===== src/rtl/run_sequencer.sv =====
`default_nettype none
// ---------------------------------------------------------------------------
// run_sequencer : preloads DataMem, runs the core start/halt protocol, streams a result window back
// Rev 1.0
// ---------------------------------------------------------------------------
module run_sequencer #(
  parameter int unsigned START_CYCLES = 2,
  parameter int unsigned TIMEOUT      = 65535,
  parameter int unsigned RD_LAT       = 1
) (
  input  logic        CLK,
  input  logic        reset_n,
  input  logic        cmd_valid,
  output logic        cmd_ready,
  input  logic [7:0]  load_len,
  input  logic [7:0]  rd_base,
  input  logic [7:0]  rd_len,
  input  logic        ld_valid,
  output logic        ld_ready,
  input  logic [7:0]  ld_data,
  output logic        start,
  input  logic        halt,
  output logic        dm_sel,
  output logic [7:0]  dm_addr,
  output logic        dm_wr,
  output logic [7:0]  dm_wdata,
  output logic        dm_rd,
  input  logic [7:0]  dm_rdata,
  output logic        rb_valid,
  input  logic        rb_ready,
  output logic [7:0]  rb_data,
  output logic        done,
  output logic        timed_out,
  output logic [31:0] run_cycles
);

  localparam logic [7:0]  c_START_LAST = 8'(START_CYCLES - 1);
  localparam logic [7:0]  c_RD_LAST    = 8'(RD_LAT - 1);
  localparam logic [31:0] c_TIMEOUT    = 32'(TIMEOUT);

  typedef enum logic [2:0] {
    S_IDLE  = 3'd0,
    S_LOAD  = 3'd1,
    S_START = 3'd2,
    S_RUN   = 3'd3,
    S_READ  = 3'd4,
    S_DONE  = 3'd5
  } state_t;

  typedef enum logic [1:0] {
    R_ISSUE   = 2'd0,
    R_WAIT    = 2'd1,
    R_PRESENT = 2'd2
  } rphase_t;

  state_t      r_state;
  rphase_t     r_rphase;
  logic [7:0]  r_load_len;
  logic [7:0]  r_rd_base;
  logic [7:0]  r_rd_len;
  logic [7:0]  r_ptr;
  logic [7:0]  r_cnt;
  logic [7:0]  r_rb_data;
  logic        r_timed_out;
  logic [31:0] r_run_cycles;
  logic [31:0] w_run_next;

  assign w_run_next = r_run_cycles + 32'd1;

  always_ff @(posedge CLK) begin
    if (!reset_n) begin
      r_state      <= S_IDLE;
      r_rphase     <= R_ISSUE;
      r_load_len   <= 8'd0;
      r_rd_base    <= 8'd0;
      r_rd_len     <= 8'd0;
      r_ptr        <= 8'd0;
      r_cnt        <= 8'd0;
      r_rb_data    <= 8'd0;
      r_timed_out  <= 1'b0;
      r_run_cycles <= 32'd0;
    end else begin
      case (r_state)
        S_IDLE: begin
          if (cmd_valid) begin
            r_load_len   <= load_len;
            r_rd_base    <= rd_base;
            r_rd_len     <= rd_len;
            r_timed_out  <= 1'b0;
            r_run_cycles <= 32'd0;
            r_ptr        <= 8'd0;
            r_cnt        <= 8'd0;
            r_state      <= (load_len == 8'd0) ? S_START : S_LOAD;
          end
        end
        S_LOAD: begin
          if (ld_valid) begin
            r_ptr <= r_ptr + 8'd1;
            if (r_ptr == r_load_len - 8'd1) begin
              r_cnt   <= 8'd0;
              r_state <= S_START;
            end
          end
        end
        S_START: begin
          if (r_cnt == c_START_LAST) begin
            r_state <= S_RUN;
          end else begin
            r_cnt <= r_cnt + 8'd1;
          end
        end
        S_RUN: begin
          // The cycle that sees halt or reaches the limit is itself counted.
          r_run_cycles <= w_run_next;
          if (halt || (w_run_next == c_TIMEOUT)) begin
            r_timed_out <= ~halt;
            r_ptr       <= 8'd0;
            r_rphase    <= R_ISSUE;
            r_state     <= S_READ;
          end
        end
        S_READ: begin
          if (r_rd_len == 8'd0) begin
            r_state <= S_DONE;
          end else begin
            case (r_rphase)
              R_ISSUE: begin
                r_cnt    <= 8'd0;
                r_rphase <= R_WAIT;
              end
              R_WAIT: begin
                if (r_cnt == c_RD_LAST) begin
                  r_rb_data <= dm_rdata;
                  r_rphase  <= R_PRESENT;
                end else begin
                  r_cnt <= r_cnt + 8'd1;
                end
              end
              R_PRESENT: begin
                if (rb_ready) begin
                  r_ptr    <= r_ptr + 8'd1;
                  r_rphase <= R_ISSUE;
                  if (r_ptr == r_rd_len - 8'd1) r_state <= S_DONE;
                end
              end
              default: r_rphase <= R_ISSUE;
            endcase
          end
        end
        S_DONE:  r_state <= S_IDLE;
        default: r_state <= S_IDLE;
      endcase
    end
  end

  assign cmd_ready  = (r_state == S_IDLE);
  assign ld_ready   = (r_state == S_LOAD);
  assign start      = (r_state == S_START);
  assign dm_sel     = !((r_state == S_START) || (r_state == S_RUN));
  assign dm_wr      = ld_ready && ld_valid;
  assign dm_wdata   = ld_ready ? ld_data : 8'd0;
  assign dm_rd      = (r_state == S_READ) && (r_rphase == R_ISSUE) && (r_rd_len != 8'd0);
  assign dm_addr    = ld_ready ? r_ptr :
                      (r_state == S_READ) ? (r_rd_base + r_ptr) : 8'd0;
  assign rb_valid   = (r_state == S_READ) && (r_rphase == R_PRESENT);
  assign rb_data    = r_rb_data;
  assign done       = (r_state == S_DONE);
  assign timed_out  = r_timed_out;
  assign run_cycles = r_run_cycles;

endmodule
`default_nettype wire

===== config.mk =====
export PLATFORM = asap7
export DESIGN_NAME = run_sequencer
export DESIGN_NICKNAME = d
export VERILOG_FILES = /design/src/rtl/run_sequencer.sv
export SDC_FILE = /design/constraint.sdc
export NUM_CORES = 1
export LEC_CHECK = 0
export BUFFER_PORTS_ARGS = -buffer_cell BUFx4_ASAP7_75t_R
export CAP_MARGIN = 20
export CORE_MARGIN = 1
export CORE_UTILIZATION = 45
export CORNER = BC
export CTS_CLUSTER_DIAMETER = 5
export DETAILED_ROUTE_END_ITERATION = 10
export PLACE_DENSITY = 0.77
export SLEW_MARGIN = 30
export SYNTH_ARGS = -nofsm -noshare
export SYNTH_HDL_FRONTEND = slang
export SYNTH_SLANG_ARGS = --single-unit
export TNS_END_PERCENT = 5

===== constraint.sdc =====
# times in ps, capacitances in fF
create_clock -name CLK -period 680 [get_ports CLK]
set_clock_uncertainty 15 [all_clocks]
set_input_delay 136 -clock CLK [delete_from_list [all_inputs] [get_ports CLK]]
set_output_delay 136 -clock CLK [all_outputs]
set_load 0.5 [all_outputs]

==> key figures, run 1 <==
Power
  • Leakage power: 0.0662 µW
  • Gate power share: 46.2%
  • Peak VDD IR: 2.23 mV
  • Sw frac: 36.7%
  • Sequential power share: 34.8%
  • Cell Pwr Density: 7710 nW/µm²
  • Clock Power Share: 19.0%
  • NetSw: 278 µW
  • Int Pwr: 479 µW

Cells and area
  • Fill count: 960
  • Final instance area: 98.2 µm²
  • Finished Layout Cells: 881
  • P&R area growth vs syn: 14.5%
  • Final Core Density: 52.8%
  • Share of layout cells above drive strength 1: 39.4%
  • Diode count: 0
  • Net count, final: 826

Setup path
  • Worst EP required: 529 ps
  • Crit-path most repeated cell: MAJx2
  • Family with the most delay on the worst path: adder cells
  • Crit-path slowest cell: DFFHQNx1
  • Worst Path Arrival: 356 ps
  • CP Cell Sequence: OR2x2, MAJx2, MAJx2, MAJx2, MAJx2, INVx1, FAx1, FAx1, XNOR2x2, AND3x1, AO21x1, BUFx4
  • Crit Path Category: reg -> out
  • Startpoint types: register
  • Worst path bufs/invs: 2
  • CP peak stage delay: 64 ps
  • CP endpoint kind: primary output
  • Crit-path max FO: 11
  • Reg-to-reg slack, setup: 259 ps

Floorplanning
  • Ports: 111
  • Core ar.: 186 µm²
  • Initial Util: 46.1%
  • Cell Rows: 50
  • Die footprint: 250 µm²
  • Die Ht: 15.8 µm
  • Die Span X: 15.8 µm

Routing
  • Initial DRC count: 220
  • DRC: 0
  • Drt pass-1 iters: 5
  • Wirelength per Cell: 2.21 µm
  • Vias per cell: 7.70
  • Post-DRT Antenna Nets: 0
  • Vias: 6,788
  • Final wirelength: 1.95 mm

CTS
  • Post_cts resized: 0
  • Hold_buf cts: 0
  • Clk sinks: 86
  • Setup bufs post-CTS: 0
  • Reg clk slew, reported paths: 20 ps
  • Root buffer selected by CTS: BUFx4
  • Htree depth: 3
  • CTS buffer count: 9
  • Later-pin clock latency in the skew report: 50 ps
  • CTS tree: done
  • CTS Buffer Depth: 2

Synthesis
  • Avg Cell Area, Syn: 0.122 µm²
  • FF+latch count, synth: 86
  • Main flop type after synthesis: DFFHQNx1
  • Most numerous cell in the Yosys netlist: DFFHQNx1
  • Yosys Warn Count: 1
  • Top-area cell type share of the netlist area: 29.3%
  • Most frequent cells after synthesis: DFFHQNx1, INVx1, BUFx2, OA211x2, AND2x2
  • Post-Syn Nets: 753
  • Post-Synthesis Cells: 704
  • Seq/Total Area, Yosys: 29.3%
  • Dominant cell type by area after synthesis: DFFHQNx1
  • Synth area leaders: DFFHQNx1, OA211x2, XNOR2x2
  • Ys async rst share: 0%
  • Distinct cells, synth: 36
  • Netlist Area Pre-Place: 85.7 µm²

Global routing
  • Grt ovf: 0
  • Pin count of the biggest net entering global routing: 69
  • First-pass GRT wire length: 3.02 mm
  • Number of global-route vias before repair: 6,134
  • GRT Total Usage: 9.37%

Timing
  • Final min period: 507 ps
  • Post-route setup TNS: 0 ps
  • Max Fclk: 1.97 GHz
  • RSZ-0062 raised after global routing: no
  • Max_slew headroom: 39.5%
  • Final period utilization: 74.6%
  • Hold violation count in the final report: 0
  • Final setup violation count: 0
  • Slew Limit Fails: 0
  • Worst Tran Pin Value: 193 ps

Worst hold path
  • Worst Hold Class: reg -> reg

Place
  • Area post-placement: 96.1 µm²
  • GP Congestion: 0.572
  • HPWL after DPL: 1.41 mm
  • I/O Buffers: 110
  • Placed insts: 866

Status
  • Status: complete, no violations

Run
  • Max_cap viols: 0
==> final timing paths <==
| path | start | cells past startpoint | to |
|---|---|---|---|
| max | r_ptr[0] | 12 | dm_addr[7] |
| min | r_cnt[6] | 1 | r_cnt[6] |
| max reg2reg | run_cycles[2] | 8 | r_rphase[1] |
| min reg2reg | r_cnt[6] | 1 | r_cnt[6] |
==> cell families after synthesis <==
| group | share of synthesized area (%) |
|---|---|
| fa+ha+maj | 1.33 |
| buf+inv | 8.23 |
| compound gates | 27.0 |
| simple gates | 27.4 |
| flops | 29.3 |
| xor+xnor | 6.75 |
==> layout by cell type (no fill, tap or decap), drive strengths merged <==
master / n
MAJ: 4
AO221: 7
NOR3: 5
AO32: 10
OAI22: 4
AOI221: 1
DFFHQN: 86
AO21: 42
INV: 75
OA211: 44
OA222: 2
FA: 3
BUF: 125
OR4: 26
AND5: 7
NOR2: 25
OAI21: 24
AOI21: 22
XOR2: 12
OR2: 15
OR5: 10
XNOR2: 24
NAND2: 40
AND3: 31
AND2: 42
OR3: 36
AOI211: 10
OA31: 2
AND4: 13
OA21: 34
==> state kept, by name, summed over array words and instances (netlist names) <==
signal      count
run_cycles     32
r_rd_len        8
r_ptr           8
r_state         3
timed_out       1
r_rphase        2
r_cnt           8
rb_data         8
r_load_len      8
r_rd_base       8
==> cell type report <==
type | instances | area, µm² | share of cell area (%)
Tap cell | 100 | 2.92 | 2.97
Inverter | 74 | 3.24 | 3.30
Clock inverter | 1 | 0.0729 | 0.0743
Multi-Input combinational cell | 495 | 53.6 | 54.6
Sequential cell | 86 | 25.1 | 25.5
Timing Repair Buffer | 111 | 11.3 | 11.5
Clock buffer | 14 | 1.97 | 2.00
==> routing by layer <==
layer	vias to the layer above	wire length (µm)	global-route usage, %
M1	2638	-	-
M2	3680	775	22.1
M3	420	907	18.4
M4	50	213	3.24
M5	0	49	1.92
M6	0	0	0
M7	-	0	0
==> power by group through the flow <==
| stage | Combinational, µW | Sequential, µW | Clock, µW |
|---|---|---|---|
| floorplan | 311 | 256 | 0 |
| global placement | 345 | 271 | 0 |
| detailed placement | 347 | 271 | 0 |
| CTS | 348 | 263 | 145 |
| global route | 364 | 265 | 150 |
| finish | 350 | 263 | 144 |
==> through the flow <==
stage | power [µW] | setup slack (ps) | hold WS (ps)
floorplan | 567 | 259 | 26.5
global placement | 616 | 230 | 28.1
detailed placement | 618 | 229 | 28.7
CTS | 756 | 173 | 28.9
global route | 779 | 161 | 30.0
finish | 757 | 173 | 29.5
Note: power is estimated with default switching activity, not from simulation.
==> run 2: changes to the inputs <==
Clock period 680 ps to 480 ps, I/O delays scaled along.
==> key figures, run 2 (synthesis results as in run 1) <==
Status
  • Status: complete, no violations

Setup path
  • Capture point of the worst reg-to-reg path: r_rphase[1]
  • CP Cell Sequence: OR2x2, MAJx2, MAJx2, MAJx2, MAJx2, INVx1, FAx1, FAx1, XNOR2x2, AND3x1, AO21x1, BUFx4
  • Reg-to-reg slack, setup: 81 ps (-178 ps)
  • Crit-path slowest cell: DFFHQNx1
  • Worst setup path end: dm_addr[7]
  • CP Launch Point: r_rd_base[0]
  • Crit Path Category: reg -> out
  • Crit-path most repeated cell: MAJx2
  • Worst EP required: 369 ps (-160 ps)
  • Startpoint types: register
  • R2R Path Start: run_cycles[2]
  • Crit-path max FO: 4 (-7)
  • CP peak stage delay: 50 ps (-13 ps)
  • Reg2Reg Depth: 8 (unchanged)
  • CP endpoint kind: primary output
  • Worst Path Arrival: 343 ps (-13 ps)

Worst hold path
  • Worst hold path startpoint: r_cnt[6]
  • Worst Hold Class: reg -> reg

Global routing
  • GRT M3 Usage: 18.6% (+0.21 points)
  • Pin count of the biggest net entering global routing: 69 (unchanged)
  • GR Util M2: 22.9% (+0.85 points)
  • Number of global-route vias before repair: 6,188 (+0.88%)
  • GR peak layer: M2
  • First-pass GRT wire length: 3.07 mm (+1.9%)
  • GRT Total Usage: 9.50% (+0.13 points)
  • GR Util M4: 2.88% (-0.37 points)
  • Grt ovf: 0 (unchanged)

Routing
  • Wirelength per Cell: 2.22 µm (+0.41%)
  • Final wirelength: 1.96 mm (+0.98%)
  • DRC: 0 (unchanged)
  • Post-DRT Antenna Nets: 0 (unchanged)
  • Drt pass-1 iters: 4 (-1)
  • Vias: 6,837 (+0.72%)
  • Vias per cell: 7.72 (+0.15%)
  • Initial DRC count: 169 (-23%)

Timing
  • Final min period: 454 ps
  • Max_slew headroom: 48.1% (+8.6 points)
  • Slew Limit Fails: 0 (unchanged)
  • Worst Tran Pin Value: 166 ps (-27.4 ps)
  • Hold slack: 29.3 ps (-0.234 ps)
  • Hold violation count in the final report: 0 (unchanged)
  • RSZ-0062 raised after global routing: no
  • Post-route setup TNS: 0 ps (unchanged)
  • Final period utilization: 94.6%
  • Final setup violation count: 0 (unchanged)
  • Max Fclk: 2.20 GHz

Floorplanning
  • Cell Rows: 50 (unchanged)
  • Die footprint: 250 µm² (unchanged)
  • Core ar.: 186 µm² (unchanged)
  • Die Span X: 15.8 µm (unchanged)
  • Ports: 111 (unchanged)
  • Die Ht: 15.8 µm (unchanged)
  • Initial Util: 46.1% (unchanged)

Cells and area
  • Max reg flops: 32 (unchanged)
  • Multi-input combinational cell area: 53.6 µm² (unchanged)
  • Net count, final: 830 (+0.48%)
  • Register area: 25.1 µm² (unchanged)
  • P&R area growth vs syn: 14.8%
  • Share of layout cells above drive strength 1: 39.8% (+0.39 points)
  • Diode count: 0 (unchanged)
  • Fill count: 980 (+2.1%)
  • Highest-count cells in the layout ignoring fill and taps: BUFx4, DFFHQNx1, INVx1
  • Commonest non-fill, non-tap cell in the layout: BUFx4
  • Final instance area: 98.4 µm² (+0.27%)

Run
  • Max_cap viols: 0 (unchanged)

CTS
  • CTS tree: done
  • Reg clk slew, reported paths: 24 ps (+4 ps)
  • Later-pin clock latency in the skew report: 51 ps (+2 ps)
  • Htree depth: 3 (unchanged)
  • Root buffer selected by CTS: BUFx4
  • Clk sinks: 86 (unchanged)
  • CTS Buffer Depth: 2 (unchanged)
  • CTS buffer count: 9 (unchanged)
  • Post_cts resized: 0 (unchanged)
  • Setup bufs post-CTS: 0 (unchanged)
  • Hold_buf cts: 0 (unchanged)

Place
  • HPWL after DPL: 1.44 mm (+1.7%)
  • Area post-placement: 96.5 µm² (+0.36%)
  • GP Congestion: 0.569 (-0.44%)
  • I/O Buffers: 110 (unchanged)

Power
  • Cell Pwr Density: 10,700 nW/µm² (+39%)
  • Peak VDD IR: 3.99 mV (+79%)
  • Leakage power: 0.0665 µW (+0.39%)
run 2: area by class of cell:
cell class	instances	share of cell area (%)
sequential	86	25.5
inverter	74	3.29
timing repair buffer	115	11.8
clock inverter	6	0.815
multi-input combinational	495	54.4
tap	100	2.96
clock buffer	10	1.17
run 2: worst min-delay path by stage:
stage	slack (ps)	end	cells past startpoint
after global routing	31	r_cnt[6]	1
after floorplan	26	r_cnt[6]	1
after CTS	29	r_cnt[6]	1
final	29	r_cnt[6]	1
after detailed placement	28	r_cnt[6]	1
after global placement	28	r_cnt[6]	1
run 2: power by group:
| part | internal [µW] | switching (µW) |
|---|---|---|
| clock network | 70.0 | 112 |
| logic | 250 | 252 |
| registers | 323 | 46.7 |
| total | 643 | 411 |
run 2: worst max-delay path: cells and delay by family, from the launching register on:
kind,cells,cell delay (ps)
adder cells (fa/ha/maj),6,127
flip-flops,1,50
buffers and inverters,2,28
XOR/XNOR,1,31
AO/OA/AOI/OAI,1,15
AND/OR/NAND/NOR,2,39
run 2: stage by stage:
step           worst slack (ps)  power [µW]  utilization, %  instances
6_report                   26.1        1050            53.0        886
2_1_floorplan              99.1         803               -        704
3_3_place_gp               88.7         876            51.9        870
4_1_cts                    28.0        1050            53.0        886
5_1_grt                    18.4        1090            53.0        886
3_5_place_dp               85.9         879            51.9        870
run 2: per-layer routing:
metal | part of all wire [%] | routed length, µm
M2 | 40 | 781
M3 | 47 | 919
M4 | 11 | 224
M5 | 2.0 | 39
M6 | 0 | 0
M7 | 0 | 0
==> run 3: changes to the inputs <==
Settings changed: CORE_UTILIZATION 45 to 35, PLACE_DENSITY 0.77 to 0.66.
Clock period 480 ps to 420 ps, I/O delays scaled along.
==> key figures, run 3 (synthesis results as in run 1) <==
Floorplanning
  • Core ar.: 240 µm² (+29%)
  • Initial Util: 35.7% (-10 points)
  • Die footprint: 312 µm² (+25%)
  • Die Span X: 17.7 µm (+12%)
  • Die Ht: 17.7 µm (+12%)
  • Cell Rows: 57 (+14%)
  • Ports: 111 (unchanged)

Global routing
  • GRT Total Usage: 7.98% (-1.5 points)
  • Number of global-route vias before repair: 6,088 (-1.6%)
  • First-pass GRT wire length: 3.18 mm (+3.6%)
  • Pin count of the biggest net entering global routing: 69 (unchanged)
  • Grt ovf: 0 (unchanged)

Power
  • Int Pwr: 737 µW (+15%)
  • NetSw: 462 µW (+12%)
  • Cell Pwr Density: 12,100 nW/µm² (+13%)
  • Clock Power Share: 16.1% (-1.2 points)
  • Sequential power share: 35.1% (about the same)
  • Leakage power: 0.0675 µW (+1.5%)
  • Sw frac: 38.5% (-0.50 points)
  • Gate power share: 48.8% (+1.2 points)
  • Peak VDD IR: 4.96 mV (+24%)

Setup path
  • Worst Path Arrival: 317 ps (-26 ps)
  • Crit-path max FO: 2 (-2)
  • Crit Path Category: reg -> out
  • Worst EP required: 321 ps (-48 ps)
  • CP endpoint kind: primary output
  • Startpoint types: register

Timing
  • Final min period: 416 ps
  • Hold slack: 28.4 ps (-0.852 ps)
  • Worst Tran Pin Value: 170 ps (+4.17 ps)
  • Post-route setup TNS: 0 ps (unchanged)
  • Max Fclk: 2.40 GHz
  • Slew Limit Fails: 0 (unchanged)
  • Final setup violation count: 0 (unchanged)
  • Final period utilization: 99.0%
  • Hold violation count in the final report: 0 (unchanged)
  • Max_slew headroom: 46.8% (-1.3 points)
  • RSZ-0062 raised after global routing: yes

CTS
  • Htree depth: 3 (unchanged)
  • CTS buffer count: 9 (unchanged)
  • Later-pin clock latency in the skew report: 50 ps (about the same)
  • CTS tree: done
  • Reg clk slew, reported paths: 22 ps (-2 ps)
  • Clk sinks: 86 (unchanged)
  • Hold_buf cts: 0 (unchanged)
  • CTS Buffer Depth: 2 (unchanged)
  • Root buffer selected by CTS: BUFx4

Cells and area
  • Fill count: 1,220 (+24%)
  • Max reg flops: 32 (unchanged)
  • Commonest non-fill, non-tap cell in the layout: BUFx4
  • P&R area growth vs syn: 15.8%
  • Highest-count cells in the layout ignoring fill and taps: BUFx4, DFFHQNx1, INVx1
  • Final Core Density: 41.3% (-12 points)
  • Share of layout cells above drive strength 1: 40.7% (+0.86 points)
  • Multi-input combinational cell area: 53.6 µm² (unchanged)
  • Register area: 25.1 µm² (about the same)
  • Finished Layout Cells: 908 (+2.5%)
  • Net count, final: 838 (+0.96%)
  • Final instance area: 99.3 µm² (+0.83%)
  • Diode count: 0 (unchanged)

Place
  • Placed insts: 887 (+2.0%)
  • Area post-placement: 97.2 µm² (+0.70%)
  • HPWL after DPL: 1.50 mm (+4.6%)
  • I/O Buffers: 110 (unchanged)
  • GP Congestion: 0.573 (+0.72%)

Routing
  • Vias: 6,860 (+0.34%)
  • Drt pass-1 iters: 3 (-1)
  • Final wirelength: 2.08 mm (+5.7%)
  • Initial DRC count: 178 (+5.3%)
  • Post-DRT Antenna Nets: 0 (unchanged)
  • Wirelength per Cell: 2.29 µm (+3.1%)
  • Vias per cell: 7.56 (-2.1%)
  • DRC: 0 (unchanged)

Status
  • Status: complete, no violations

Worst hold path
  • Worst Hold Class: reg -> reg

Run
  • Max_cap viols: 0 (unchanged)
==> run 3: critical path: stages, from the launching register on <==
cell      delay [ps]
DFFHQNx1          40
OR2x2             20
MAJx2             19
MAJx2             22
MAJx2             22
MAJx2             21
INVx2              7
FAx1              16
FAx1              23
XNOR2x2           31
AND3x1            13
AO21x1            18
BUFx4f            13
==> run 3: final timing paths <==
path,startpoint,end,slack [ps],cells past startpoint
worst min register to register,r_cnt[6],r_cnt[6],28,1
worst max-delay path,r_rd_base[0],dm_addr[7],4,12
worst min-delay path,r_cnt[6],r_cnt[6],28,1
worst max register to register,run_cycles[2],r_rphase[1],48,9
==> run 3: layout make-up <==
class                   instances  share of cell area (%)
well taps                     114                    3.35
multi-input cells             495                    54.0
clock inverters                 5                   0.397
clock buffers                  11                    1.23
repair buffers                123                    12.5
inverters                      74                    3.28
flip-flops and latches         86                    25.3
==> run 3: stage by stage <==
step	power, µW	setup slack [ps]
2_1_floorplan	918	51.1
3_3_place_gp	1010	40.9
3_5_place_dp	1010	38.7
4_1_cts	1200	1.76
5_1_grt	1240	-5.69
6_report	1200	4.16
==> run 3: repair_timing <==
item,4_1_cts,5_1_grt
setup buffers,4,1
resized for setup,3,0
endpoints found under the setup margin,1,1
gates cloned,0,0
pin swaps,5,4
==> run 3: layer usage <==
metal / wire (µm) / vias up / global-route usage (%)
M2: 872 / 3734 / 20.3
M5: 39 / 0 / 1.42
M3: 934 / 422 / 14.9
M4: 229 / 38 / 2.46
M1: - / 2666 / -
M6: 0 / 0 / 0
M7: 0 / - / 0
==> run 3: power by group through the flow <==
stage                     Sequential (µW)  Clock (µW)  Combinational, µW
final                                 420         194                585
after global routing                  423         204                610
after CTS                             420         196                581
after detailed placement              434           0                574
after global placement                435           0                573
after floorplan                       414           0                503
